[src/rtl/audio_pkg.sv]
// ----------------------------------------------------------------------------
// audio_pkg
//   Definitions shared by the audio path: the ADC receiver (audio_in), the
//   effect stages and the DAC serializer.
//   - AUDIO_W      : native sample width of the audio path.
//   - chan_e       : channel encoding, identical to the I2S LRCLK level.
//   - audio_in_state_e : receiver framing states.
// ----------------------------------------------------------------------------
package audio_pkg;

  localparam int AUDIO_W = 16;

  // LRCLK level of each channel slot.
  typedef enum logic {
    LEFT  = 1'b0,
    RIGHT = 1'b1
  } chan_e;

  // ST_ALIGN : waiting for the LRCLK falling edge that opens a left slot.
  // ST_SKIP  : dropping the I2S_DELAY bit clocks that precede the MSB.
  // ST_SHIFT : collecting the data bits of the current slot.
  // ST_WAIT  : word complete, ignoring slot padding until the next LRCLK edge.
  typedef enum logic [1:0] {
    ST_ALIGN = 2'd0,
    ST_SKIP  = 2'd1,
    ST_SHIFT = 2'd2,
    ST_WAIT  = 2'd3
  } audio_in_state_e;

endpackage

[src/rtl/audio_sync_edge.sv]
// ----------------------------------------------------------------------------
// audio_sync_edge
//   Multi-flop synchronizer for one asynchronous input, with optional edge
//   detection on the synchronized value. The edge outputs are decoded from
//   two flops (last synchronizer stage and its delayed copy), so they are
//   clean one-cycle pulses.
//
//   Parameters:
//     SYNC_STAGES : synchronizer depth, must be 2 or more.
//     EDGE_DETECT : 1 = generate rise/fall/any_edge, 0 = synchronizer only
//                   (edge outputs tied low).
//   Ports:
//     clk      in  system clock
//     rst_n    in  synchronous active-low reset
//     async_in in  asynchronous input
//     sync_out out synchronized level
//     rise     out one-cycle pulse on a 0->1 change of sync_out
//     fall     out one-cycle pulse on a 1->0 change of sync_out
//     any_edge out one-cycle pulse on any change of sync_out
// ----------------------------------------------------------------------------
module audio_sync_edge #(
  parameter int SYNC_STAGES = 2,
  parameter bit EDGE_DETECT = 1'b1
) (
  input  logic clk,
  input  logic rst_n,
  input  logic async_in,
  output logic sync_out,
  output logic rise,
  output logic fall,
  output logic any_edge
);

  logic [SYNC_STAGES-1:0] sync_q;

  // NOTE: clocked state is always assigned with <= so every flop samples the
  // pre-edge value of its neighbours; with = the chain would collapse.
  always_ff @(posedge clk) begin
    if (!rst_n) begin
      sync_q <= '0;
    end else begin
      sync_q <= {sync_q[SYNC_STAGES-2:0], async_in};
    end
  end

  assign sync_out = sync_q[SYNC_STAGES-1];

  if (EDGE_DETECT) begin : g_edge
    logic prev_q;

    always_ff @(posedge clk) begin
      if (!rst_n) begin
        prev_q <= 1'b0;
      end else begin
        prev_q <= sync_out;
      end
    end

    assign rise     =  sync_out & ~prev_q;
    assign fall     = ~sync_out &  prev_q;
    assign any_edge =  sync_out ^  prev_q;
  end else begin : g_no_edge
    assign rise     = 1'b0;
    assign fall     = 1'b0;
    assign any_edge = 1'b0;
  end

endmodule

[src/rtl/audio_in.sv]
// ----------------------------------------------------------------------------
// audio_in
//   I2S receiver for the codec ADC path. BCLK, LRCLK and ADCDAT are
//   oversampled in the CLK domain; MSB-first two's-complement words are
//   deserialized per slot and published as a coherent left/right pair.
//
//   Parameters:
//     DATA_W      : sample width (MSB first).
//     SYNC_STAGES : synchronizer depth on every codec input (2 or more).
//     I2S_DELAY   : BCLK rising edges skipped after an LRCLK edge before the
//                   MSB (1 = I2S, 0 = left-justified).
//   Ports:
//     CLK          in  system clock, at least 8x BCLK
//     RST_N        in  synchronous active-low reset
//     BCLK         in  codec bit clock (asynchronous)
//     LRCLK        in  codec word select, 0 = left, 1 = right (asynchronous)
//     ADCDAT       in  codec serial data (asynchronous)
//     left         out left sample of the last complete frame
//     right        out right sample of the last complete frame
//     sample_valid out one-CLK pulse when left/right update
//     frame_err    out one-CLK pulse when a slot ends before DATA_W bits
//     locked       out high after a complete good frame, cleared on frame_err
// ----------------------------------------------------------------------------
module audio_in
  import audio_pkg::*;
#(
  parameter int DATA_W      = AUDIO_W,
  parameter int SYNC_STAGES = 2,
  parameter int I2S_DELAY   = 1
) (
  input  logic                     CLK,
  input  logic                     RST_N,
  input  logic                     BCLK,
  input  logic                     LRCLK,
  input  logic                     ADCDAT,
  output logic signed [DATA_W-1:0] left,
  output logic signed [DATA_W-1:0] right,
  output logic                     sample_valid,
  output logic                     frame_err,
  output logic                     locked
);

  // The counter serves both the SKIP phase and the bit count.
  localparam int CNT_MAX = (DATA_W > I2S_DELAY) ? DATA_W : I2S_DELAY;
  localparam int CNT_W   = $clog2(CNT_MAX + 1);

  // --------------------------------------------------------------------------
  // Input conditioning
  // --------------------------------------------------------------------------
  logic bclk_rise, lr_fall, lr_edge, dat_s;
  logic bclk_sync_unused, bclk_fall_unused, bclk_any_unused;
  logic lr_sync_unused, lr_rise_unused;
  logic dat_rise_unused, dat_fall_unused, dat_any_unused;

  audio_sync_edge #(.SYNC_STAGES(SYNC_STAGES), .EDGE_DETECT(1'b1)) u_bclk_sync (
    .clk      (CLK),
    .rst_n    (RST_N),
    .async_in (BCLK),
    .sync_out (bclk_sync_unused),
    .rise     (bclk_rise),
    .fall     (bclk_fall_unused),
    .any_edge (bclk_any_unused)
  );

  audio_sync_edge #(.SYNC_STAGES(SYNC_STAGES), .EDGE_DETECT(1'b1)) u_lrclk_sync (
    .clk      (CLK),
    .rst_n    (RST_N),
    .async_in (LRCLK),
    .sync_out (lr_sync_unused),
    .rise     (lr_rise_unused),
    .fall     (lr_fall),
    .any_edge (lr_edge)
  );

  // Same depth as BCLK, so the data level seen on bclk_rise is the one the
  // codec presented at that BCLK rising edge.
  audio_sync_edge #(.SYNC_STAGES(SYNC_STAGES), .EDGE_DETECT(1'b0)) u_adcdat_sync (
    .clk      (CLK),
    .rst_n    (RST_N),
    .async_in (ADCDAT),
    .sync_out (dat_s),
    .rise     (dat_rise_unused),
    .fall     (dat_fall_unused),
    .any_edge (dat_any_unused)
  );

  // --------------------------------------------------------------------------
  // Framing FSM and datapath
  // --------------------------------------------------------------------------
  audio_in_state_e    state_q, state_d;
  chan_e              chan_q, chan_d, next_chan;
  logic [CNT_W-1:0]   cnt_q, cnt_d;
  logic [DATA_W-1:0]  shift_q, shift_d;
  logic [DATA_W-1:0]  hold_l_q, hold_l_d, hold_r_q, hold_r_d;
  logic [DATA_W-1:0]  left_d, right_d;
  logic               valid_d, err_d, locked_d;
  logic               start_slot, take_bit;

  // NOTE: every variable written here gets a default before any branch, so
  // no path leaves one unassigned and no latch is inferred.
  always_comb begin
    state_d    = state_q;
    chan_d     = chan_q;
    cnt_d      = cnt_q;
    shift_d    = shift_q;
    hold_l_d   = hold_l_q;
    hold_r_d   = hold_r_q;
    left_d     = left;
    right_d    = right;
    valid_d    = 1'b0;
    err_d      = 1'b0;
    locked_d   = locked;
    start_slot = 1'b0;
    next_chan  = LEFT;
    take_bit   = 1'b0;

    // Slot boundaries (LRCLK edges) take priority over bit clocks.
    unique case (state_q)
      ST_ALIGN: begin
        if (lr_fall) begin
          start_slot = 1'b1;
          next_chan  = LEFT;
        end
      end
      ST_SKIP, ST_SHIFT: begin
        // Slot closed before DATA_W bits: drop the frame and realign.
        if (lr_edge) begin
          state_d  = ST_ALIGN;
          cnt_d    = '0;
          shift_d  = '0;
          hold_l_d = '0;
          err_d    = 1'b1;
          locked_d = 1'b0;
        end
      end
      ST_WAIT: begin
        if (lr_edge) begin
          start_slot = 1'b1;
          if (chan_q == LEFT) begin
            next_chan = RIGHT;
          end else begin
            // Both words are held; publish them together.
            next_chan = LEFT;
            left_d    = hold_l_q;
            right_d   = hold_r_q;
            valid_d   = 1'b1;
            locked_d  = 1'b1;
          end
        end
      end
      default: state_d = ST_ALIGN;
    endcase

    if (start_slot) begin
      chan_d  = next_chan;
      cnt_d   = '0;
      shift_d = '0;
      state_d = (I2S_DELAY == 0) ? ST_SHIFT : ST_SKIP;
    end

    // A bclk_rise coinciding with the slot-opening LRCLK edge belongs to the
    // new slot (LRCLK moves on the BCLK falling edge, so this rise is the
    // first one of the slot).
    take_bit = bclk_rise &&
               (start_slot ||
                (!lr_edge && (state_q == ST_SKIP || state_q == ST_SHIFT)));

    if (take_bit) begin
      if (state_d == ST_SKIP) begin
        if (int'(cnt_d) == I2S_DELAY - 1) begin
          state_d = ST_SHIFT;
          cnt_d   = '0;
        end else begin
          cnt_d = cnt_d + CNT_W'(1);
        end
      end else begin
        shift_d = {shift_d[DATA_W-2:0], dat_s};
        cnt_d   = cnt_d + CNT_W'(1);
        if (int'(cnt_d) == DATA_W) begin
          if (chan_d == LEFT) begin
            hold_l_d = shift_d;
          end else begin
            hold_r_d = shift_d;
          end
          state_d = ST_WAIT;
        end
      end
    end
  end

  always_ff @(posedge CLK) begin
    if (!RST_N) begin
      state_q      <= ST_ALIGN;
      chan_q       <= LEFT;
      cnt_q        <= '0;
      shift_q      <= '0;
      hold_l_q     <= '0;
      hold_r_q     <= '0;
      left         <= '0;
      right        <= '0;
      sample_valid <= 1'b0;
      frame_err    <= 1'b0;
      locked       <= 1'b0;
    end else begin
      state_q      <= state_d;
      chan_q       <= chan_d;
      cnt_q        <= cnt_d;
      shift_q      <= shift_d;
      hold_l_q     <= hold_l_d;
      hold_r_q     <= hold_r_d;
      left         <= left_d;
      right        <= right_d;
      sample_valid <= valid_d;
      frame_err    <= err_d;
      locked       <= locked_d;
    end
  end

endmodule
[config.mk]
export PLATFORM = asap7
export DESIGN_NAME = audio_in
export DESIGN_NICKNAME = d
export VERILOG_FILES = /design/src/rtl/audio_pkg.sv /design/src/rtl/audio_sync_edge.sv /design/src/rtl/audio_in.sv
export SDC_FILE = /design/constraint.sdc
export NUM_CORES = 1
export LEC_CHECK = 0
export BUFFER_PORTS_ARGS = -buffer_cell BUFx4_ASAP7_75t_R
export CAP_MARGIN = 10
export CORE_MARGIN = 1.2
export CORE_UTILIZATION = 40
export CORNER = TC
export CTS_BUF_LIST = BUFx16f_ASAP7_75t_R
export DETAILED_ROUTE_END_ITERATION = 10
export MAX_ROUTING_LAYER = M5
export PLACE_DENSITY = 0.7
export SYNTH_ARGS = -nofsm -noshare
export SYNTH_HDL_FRONTEND = slang
export SYNTH_HIERARCHICAL = 1
export SYNTH_MINIMUM_KEEP_SIZE = 0
export SYNTH_SLANG_ARGS = --single-unit
[constraint.sdc]
# times in ps, capacitances in fF
create_clock -name CLK -period 310 [get_ports CLK]
set_input_delay 62 -clock CLK [delete_from_list [all_inputs] [get_ports CLK]]
set_output_delay 62 -clock CLK [all_outputs]
set_load 2 [all_outputs]
# Word level (Yosys, flattened, before mapping)
# Cells that the tools add are included.
[op_classes]
addsub = 1
n_eq_ne = 8
muxes = 36
bitwise = 6
n_reduce_logical = 14
[ops]
columns = ["cell", "n"]
rows = [
  ["2-to-1 mux 16 bit", 11],
  ["2-to-1 mux 5 bit", 6],
  ["2-to-1 mux 2 bit", 7],
  ["2-to-1 mux 1 bit", 10],
  ["AND reduction 4 bit", 2],
  ["!= test 2 bit, second input constant", 3],
  ["AND reduction 3 bit", 2],
  ["adder 5 x 1 -> 5 bit, second input constant", 1],
  ["== test 5 bit, second input constant", 1],
  ["zero test 5 bit", 1],
  ["== test 2 x 1 -> 1 bit, second input constant", 2],
  ["== test 2 bit, second input constant", 2],
  ["one-hot mux 1 bit (2 select lines)", 2],
  ["inverter 1 bit", 3],
  ["AND 1 bit", 2],
  ["logical AND 1 bit", 2],
  ["zero test 2 bit", 1],
  ["logical OR 1 bit", 2],
  ["AND reduction 2 bit", 1],
  ["nonzero test 2 bit", 1],
  ["OR reduction 2 bit", 1],
  ["zero test 1 bit", 1],
  ["bitwise XOR 1 bit", 1],
]
[totals]
reg_bits = 99
inputBits = 5
out_inout_bits = 35
word_cells = 81

# Longest topological paths before layout
# Gate-level depths: netlist of run 1.
[depth]
ltp_word = 10
mapped_depth = 9
ltp_nobuf = 7

# Cells and area by module
# The synthesis of run 1 kept the hierarchy.
[modules_own_cells]
columns = ["module", "instances", "cells_per_inst", "area_per_inst_um2", "seq_area_each_um2"]
rows = [
  ["audio_in", 1, 452, 57.401, 26.244],
  ["audio_sync_edge at u_bclk_sync ...", 2, 11, 1.735, 0.875],
  ["audio_sync_edge at u_adcdat_sync", 1, 10, 1.239, 0.583],
]

# Least setup slack after synthesis of run 1
# No wires, ideal clock.
[synth_path]
path_kind = "register to register"
from = "register u_lrclk_sync.sync_q[1]"
to = "register hold_r_q[4]"
setup_time_ps = 19.8
t_arrival_ps = 320.7
required_time_ps = 290.2
path_slack_ps = -30.5
path_stages_with_launch = 9
path_buffers = 2
synth_period_minus_slack_ps = 340.5
cell_sequence = "DFFHQNx1 XOR2x1 OR2x2 BUFx6f OR5x1 OR3x2 NOR2x2 BUFx3 AO21x1"
[synth_between]
elab_cells_between_ends = 27
cone_classes = "add/sub: 1; eq/ne: 2; mux: 15; bitwise: 4; reduce/logical: 5"
[synth_rtl]
columns = ["element", "line_no", "text"]
rows = [
  ["start: declaration", "audio_sync_edge.sv:34", "logic [SYNC_STAGES-1:0] sync_q;"],
  ["start signal: assignment", "audio_sync_edge.sv:42", "sync_q <= {sync_q[SYNC_STAGES-2:0], async_in};"],
  ["bitwise XOR 1 bit (*)", "audio_sync_edge.sv:61", "assign any_edge = sync_out ^ prev_q;"],
  ["via lr_edge", "audio_in.sv:50", "logic bclk_rise, lr_fall, lr_edge, dat_s;"],
  ["2-to-1 mux 1 bit (tied with other cells)", "audio_in.sv:137", "if (lr_edge) begin"],
  ["one-hot mux 1 bit (2 select lines) (tied with other cells)", "audio_in.sv:118", "unique case (state_q)"],
  ["2-to-1 mux 5 bit / 2-to-1 mux 2 bit (equally long branches)", "audio_in.sv:154", "if (start_slot) begin"],
  ["adder 5 x 1 -> 5 bit / == test 2 x 1 -> 1 bit (equally long branches)", "audio_in.sv:178, audio_in.sv:169", ""],
  ["== test 5 bit / inverter 1 bit (equally long branches)", "n/a", ""],
  ["AND reduction 4 bit (no line)", "n/a", ""],
  ["end signal: assignment", "audio_in.sv:210", "hold_r_q <= hold_r_d;"],
  ["end: declaration", "audio_in.sv:94", "logic [DATA_W-1:0] hold_l_q, hold_l_d, hold_r_q, hold_r_d;"],
]
# Mark *: on every way through the listed nets, which the timed path passes. The rest lies on a longest branch.
# A chain may end at the register's enable or synchronous reset.

# Worst setup path in the final report of run 1
[layout_path]
from = "register u_lrclk_sync.sync_q[1]"
to = "register hold_r_q[7]"
# Same word-level chain as after synthesis.

==> summary.txt, run 1 <==
CTS HTree Levels = 3
Hold Path Cell Cnt = 2
CP endpoint kind = register
Avg Cell Area, Syn = 0.129 µm²
Hold Path End = u_lrclk_sync/sync_q[0]$_SDFF_PN0_
P per Cell Area = 10900 nW/µm²
GR Util M4 = 0.0195
Final min period = 312 ps
gpl congestion = 0.592
total CTS buffers = 9
M2 layer usage reported by global route = 0.130
Tot Pwr = 0.787 mW
total grt overflow = 0
Slew @ Worst Pin = 107 ps
DRC Markers = 0
largest net degree at the start of global routing = 67
FF-to-FF path depth = 7
DR vias/cell = 6.32
status = complete, but fails checks
Setup crit start = u_lrclk_sync/sync_q[1]$_SDFF_PN0_
Synth Instances = 478
Clock Path Buffers = 2
die width = 14.8 µm
I/O Pins = 40
r2r setup slk = -2 ps
dpl hpwl = 690 µm
r2r endpoint = hold_r_q[7]$_SDFFE_PN0P_
DR WL/cell = 1.60 µm
Placed Area = 67.9 µm²
TritonCTS clock tree = done
Worst-path clk slew = 13 ps
critical path launch point type = register
GRT Total Usage = 0.0749
Min-Delay Path Class = in2reg
clk_skew = 3.70 ps
Slew Viols, Final = 0
Starting Density = 0.411
vias in the first global route = 3708
Root Buffer = BUFx16f
die height = 14.8 µm
Final Hold Fails = 0
max-cap violations = 0
RSZ-0062 raised after global routing = true
Crit Path Class = reg2reg
Total Die Area = 219 µm²
Setup violations, final = 7
Cell Area, Synth = 61.5 µm²
GRT busiest layer = M2
reg2reg start = u_lrclk_sync/sync_q[1]$_SDFF_PN0_
final setup margin = -1.53 ps
Buffers on Ports = 39
proportion of layout cells with a drive suffix above 1 = 0.364
Hold Worst Slack = 41.9 ps
number of nets in the layout = 522
Area Overhead vs Synth = 17.7%
DRT Wirelength = 977 µm
Final Instance Area = 72.4 µm²
drt pass-1 iters = 4
wire length on M3 = 466 µm
Leak = 79.1 nW
final core occ = 0.484
clk sinks = 98
Final period util = 1.00
M2 wire length = 416 µm
CP required = 352 ps
routed wl M4 = 65 µm
post-route ant nets = 0
row cnt = 45
failing checks = negative setup slack
Max IR drop VDD = 3.79 mV
DR vias = 3869
GR Layer Usage M3 = 0.110
Synthesis Warnings = 35
FILL cells = 697
initial drt markers = 124
Crit Path Max Fanout = 15
max_slew headroom = 0.666
ANT cells = 0
CORE AREA = 150 µm²
Worst-Skew Late Latency = 48 ps
min-delay src = LRCLK
first-pass GRT wire length = 1650 µm
fmax = 3.21 GHz
WP data arrival = 353 ps
## where the power goes
group,internal (mW),switching (mW),leakage (nW)
Combinational,0.0104,0.0150,52.0
Sequential,0.379,0.00121,21.5
Clock,0.229,0.152,5.62
## registers in the layout, summed over array words and instances, names as in the netlist, 2 cells and up
name	cells
hold_l_q	16
hold_r_q	16
left	16
right	16
shift_q	15
cnt_q	5
state_q	2
u_adcdat_sync/sync_q	2
u_bclk_sync/sync_q	2
u_lrclk_sync/sync_q	2
## routing by layer
metal,share of wire,up-vias
M1,-,1636
M2,0.43,2036
M3,0.48,166
M4,0.067,31
M5,0.031,0
M6,0,0
M7,0,-
## per-stage QoR
step           std cells  setup slack [ps]  TNS, ps
2_1_floorplan        477             -24.5     -452
3_3_place_gp         591              3.70        0
3_5_place_dp         591            -0.492   -0.492
4_1_cts              608             -1.28    -2.98
5_1_grt              612             -9.56     -178
6_report             612             -1.53    -7.57
## critical path, stage by stage, from the launching register on
cell,delay [ps]
DFFHQNx1,58
XOR2x1,33
OR2x2,28
OR5x1,52
OR3x2,45
BUFx6f,26
OA211x2,33
AO21x2,26
## layout make-up
type	count	area, µm²	share of cell area
Clock inverter	6	0.671	0.00927
Clock buffer	10	3.21	0.0443
Sequential cell	98	28.6	0.395
Tap cell	90	2.62	0.0363
Multi-Input combinational cell	264	26.6	0.368
Inverter	81	3.66	0.0506
Timing Repair Buffer	63	7.01	0.0969
## placed cells by master, fill, tap and decap left out, types with 10 or more instances in the layout
cell type  count
INVx1         77
DFFHQNx1      98
BUFx16f       10
AO21x2        10
AND2x2        11
OR3x1         18
BUFx3         14
AND3x1        22
OA211x2       64
AO21x1        28
NOR2x1        34
NAND2x1       40
BUFx4         39
## worst max-delay path by stage
stage | to | depth (start not counted) | slack, ps
6_report | hold_r_q[7]$_SDFFE_PN0P_ | 7 | -2
2_1_floorplan | hold_r_q[10]$_SDFFE_PN0P_ | 8 | -25
5_1_grt | hold_r_q[7]$_SDFFE_PN0P_ | 7 | -10
3_5_place_dp | hold_l_q[0]$_SDFF_PN0_ | 9 | -0.5
4_1_cts | hold_r_q[7]$_SDFFE_PN0P_ | 7 | -1
3_3_place_gp | hold_r_q[6]$_SDFFE_PN0P_ | 7 | 4
## timing repair
item / 4_1_cts / 5_1_grt
gates resized for setup: 0 / 4
setup endpoints to repair: 11 / 31
hold buffers: 0 / 0
setup buffers: 1 / 4
pin swaps: 0 / 12
Note: power is estimated with default switching activity, not from simulation.
==> run 2: changes to the inputs <==
--- a/config.mk
+++ b/config.mk
@@ -5,6 +5,7 @@
 export SDC_FILE = /design/constraint.sdc
 export NUM_CORES = 1
 export LEC_CHECK = 0
+export ABC_AREA = 1
 export BUFFER_PORTS_ARGS = -buffer_cell BUFx4_ASAP7_75t_R
 export CAP_MARGIN = 10
 export CORE_MARGIN = 1.2
==> run 2 against run 1 <==
The flow still finishes with violations (negative setup slack). Via count rose by 14%. Hold slack lost 2.8 ps. Non-clock buffer count grew 45. Synthesized cell count rose by 10%. First-iteration DRC count is 44% lower. Die area rose by 12%. Utilization up 2.6 points. Critical path depth up 4. Clock power fell by 4%. Sequential share of layout area decreased by 6.7 points. Global-route usage is 0.45 points higher. Area after synthesis is 14% higher.
==> summary.txt, run 2 <==
Slew @ Worst Pin = 95.8 ps
Root Buffer = BUFx16f
CP required = 349 ps
Synth Instances = 526
Logic pwr share = 0.045
Post-Route Setup TNS = -22.1 ps
row cnt = 48
I/O Pins = 40
post-route ant nets = 0
M2 wire length = 478 µm
GRT Total Usage = 0.0794
Crit Path Max Fanout = 5
Avg Cell Area, Syn = 0.133 µm²
Worst-path clk slew = 15 ps
Pint = 0.603 mW
Final Hold Fails = 0
final setup margin = -3.63 ps
Crit Path Class = reg2reg
proportion of layout cells with a drive suffix above 1 = 0.388
Cell Area, Synth = 70.2 µm²
max_slew headroom = 0.701
number of nets in the layout = 616
vias in the first global route = 4263
die height = 15.6 µm
ANT cells = 0
Min-Delay Path Class = in2reg
Leak = 95.3 nW
die width = 15.6 µm
total grt overflow = 0
routed wl M4 = 55 µm
Final period util = 1.01
gpl congestion = 0.555
DR vias = 4413
clk_skew = 5.66 ps
sequential power share = 0.488
DRT Wirelength = 1200 µm
Worst-Skew Late Latency = 50 ps
TritonCTS clock tree = done
switching power = 0.178 mW
Slew Viols, Final = 0
failing checks = negative setup slack
Final Instance Area = 87.1 µm²
max layer used = M5
Final min period = 314 ps
Max IR drop VDD = 3.06 mV
Setup violations, final = 12
placed cell count = 686
wire length on M3 = 635 µm
Hold-fix buffers, CTS = 0
DRC Markers = 0
CTS HTree Levels = 3
most frequent cells in the layout = DFFHQNx1, INVx1, BUFx3, NOR2x1
Placed Area = 80.5 µm²
Tot Pwr = 0.781 mW
Starting Density = 0.411
drt pass-1 iters = 4
WP data arrival = 353 ps
max-cap violations = 0
initial drt markers = 69
Total Die Area = 245 µm²
CP endpoint kind = register
Area Overhead vs Synth = 24.1%
final core occ = 0.510
Net Sw Frac = 0.228
DR WL/cell = 1.69 µm
commonest non-fill, non-tap cell in the layout = DFFHQNx1
Clock Path Buffers = 2
status = complete, but fails checks
dpl hpwl = 859 µm
RSZ-0062 raised after global routing = true
clock network fraction of design power = 0.467
critical path launch point type = register
total CTS buffers = 9
Buffers on Ports = 39
P per Cell Area = 8970 nW/µm²
Synthesis Warnings = 35
CORE AREA = 171 µm²
fmax = 3.19 GHz
largest net degree at the start of global routing = 41
Finished Layout Cells = 712
first-pass GRT wire length = 1970 µm
DR vias/cell = 6.20
clk sinks = 98
run 2: cell count changes in the layout (fill, tap and decap cells not counted), sizes merged, moves of 11 or more:
cell   change
NOR2      +25
AO21      -33
INV       +11
OR3       -17
OAI21     +35
AND3      -19
NAND3     +35
OA21      +24
AOI21     +35
BUF       +44
OA211     -32
run 2: path summary, 6_finish.rpt:
| path | start | to | slack (ps) | depth (start not counted) |
|---|---|---|---|---|
| worst max register to register | u_lrclk_sync/g_edge.prev_q$_SDFF_PN0_ | hold_r_q[4]$_SDFFE_PN0P_ | -4 | 11 |
| worst min register to register | u_bclk_sync/sync_q[0]$_SDFF_PN0_ | u_bclk_sync/sync_q[1]$_SDFF_PN0_ | 49 | 1 |
| worst min-delay path | LRCLK | u_lrclk_sync/sync_q[0]$_SDFF_PN0_ | 39 | 2 |
| worst max-delay path | u_lrclk_sync/g_edge.prev_q$_SDFF_PN0_ | hold_r_q[4]$_SDFFE_PN0P_ | -4 | 11 |
run 2: layer usage:
layer  track usage  vias up
M1               -     1842
M2           0.134     2409
M3           0.126      126
M4          0.0148       36
M5          0.0202        0
M6               -        0
M7               -        -
run 2: worst max-delay path, cell delays in order, from the launching register on:
cell and delay, ps:
DFFHQNx1 59, XOR2x1 40, INVx5 15, AOI21x1 23, NOR2x2 26, BUFx3 27
INVx4 13, BUFx6f 24, NOR2x1 15, BUFx3 24, NAND3x1 20, AOI21x1 12
run 2: what timing repair did:
item | in CTS | in global routing
setup buffers | 1 | 7
resized for setup | 3 | 30
pin swaps | 3 | 11
cloned | 0 | 2
setup endpoints to repair | 30 | 51
run 2: power groups by stage:
stage | combinational (mW) | sequential [mW] | clock (mW)
after detailed placement | 0.0331 | 0.391 | 0
after CTS | 0.0332 | 0.382 | 0.366
final | 0.0353 | 0.381 | 0.365
after floorplan | 0.0260 | 0.391 | 0
after global placement | 0.0327 | 0.391 | 0
after global routing | 0.0369 | 0.381 | 0.377
run 2: metrics by stage:
stage                     hold slack [ps]  setup WS (ps)
after floorplan                      48.1          -30.4
after global placement               48.9         -0.347
after detailed placement             49.3          -3.61
after CTS                            38.9          -2.10
after global routing                 37.4          -13.8
final                                39.0          -3.63
run 2: area by class of cell:
class                           instances  area (µm²)
Clock inverter                          7       0.554
Inverter                               90        4.26
Fill cell                             786        83.6
Timing Repair Buffer                  108        11.9
Sequential cell                        98        28.6
Multi-Input combinational cell        304        36.2
Clock buffer                            9        2.89
Tap cell                               96        2.80
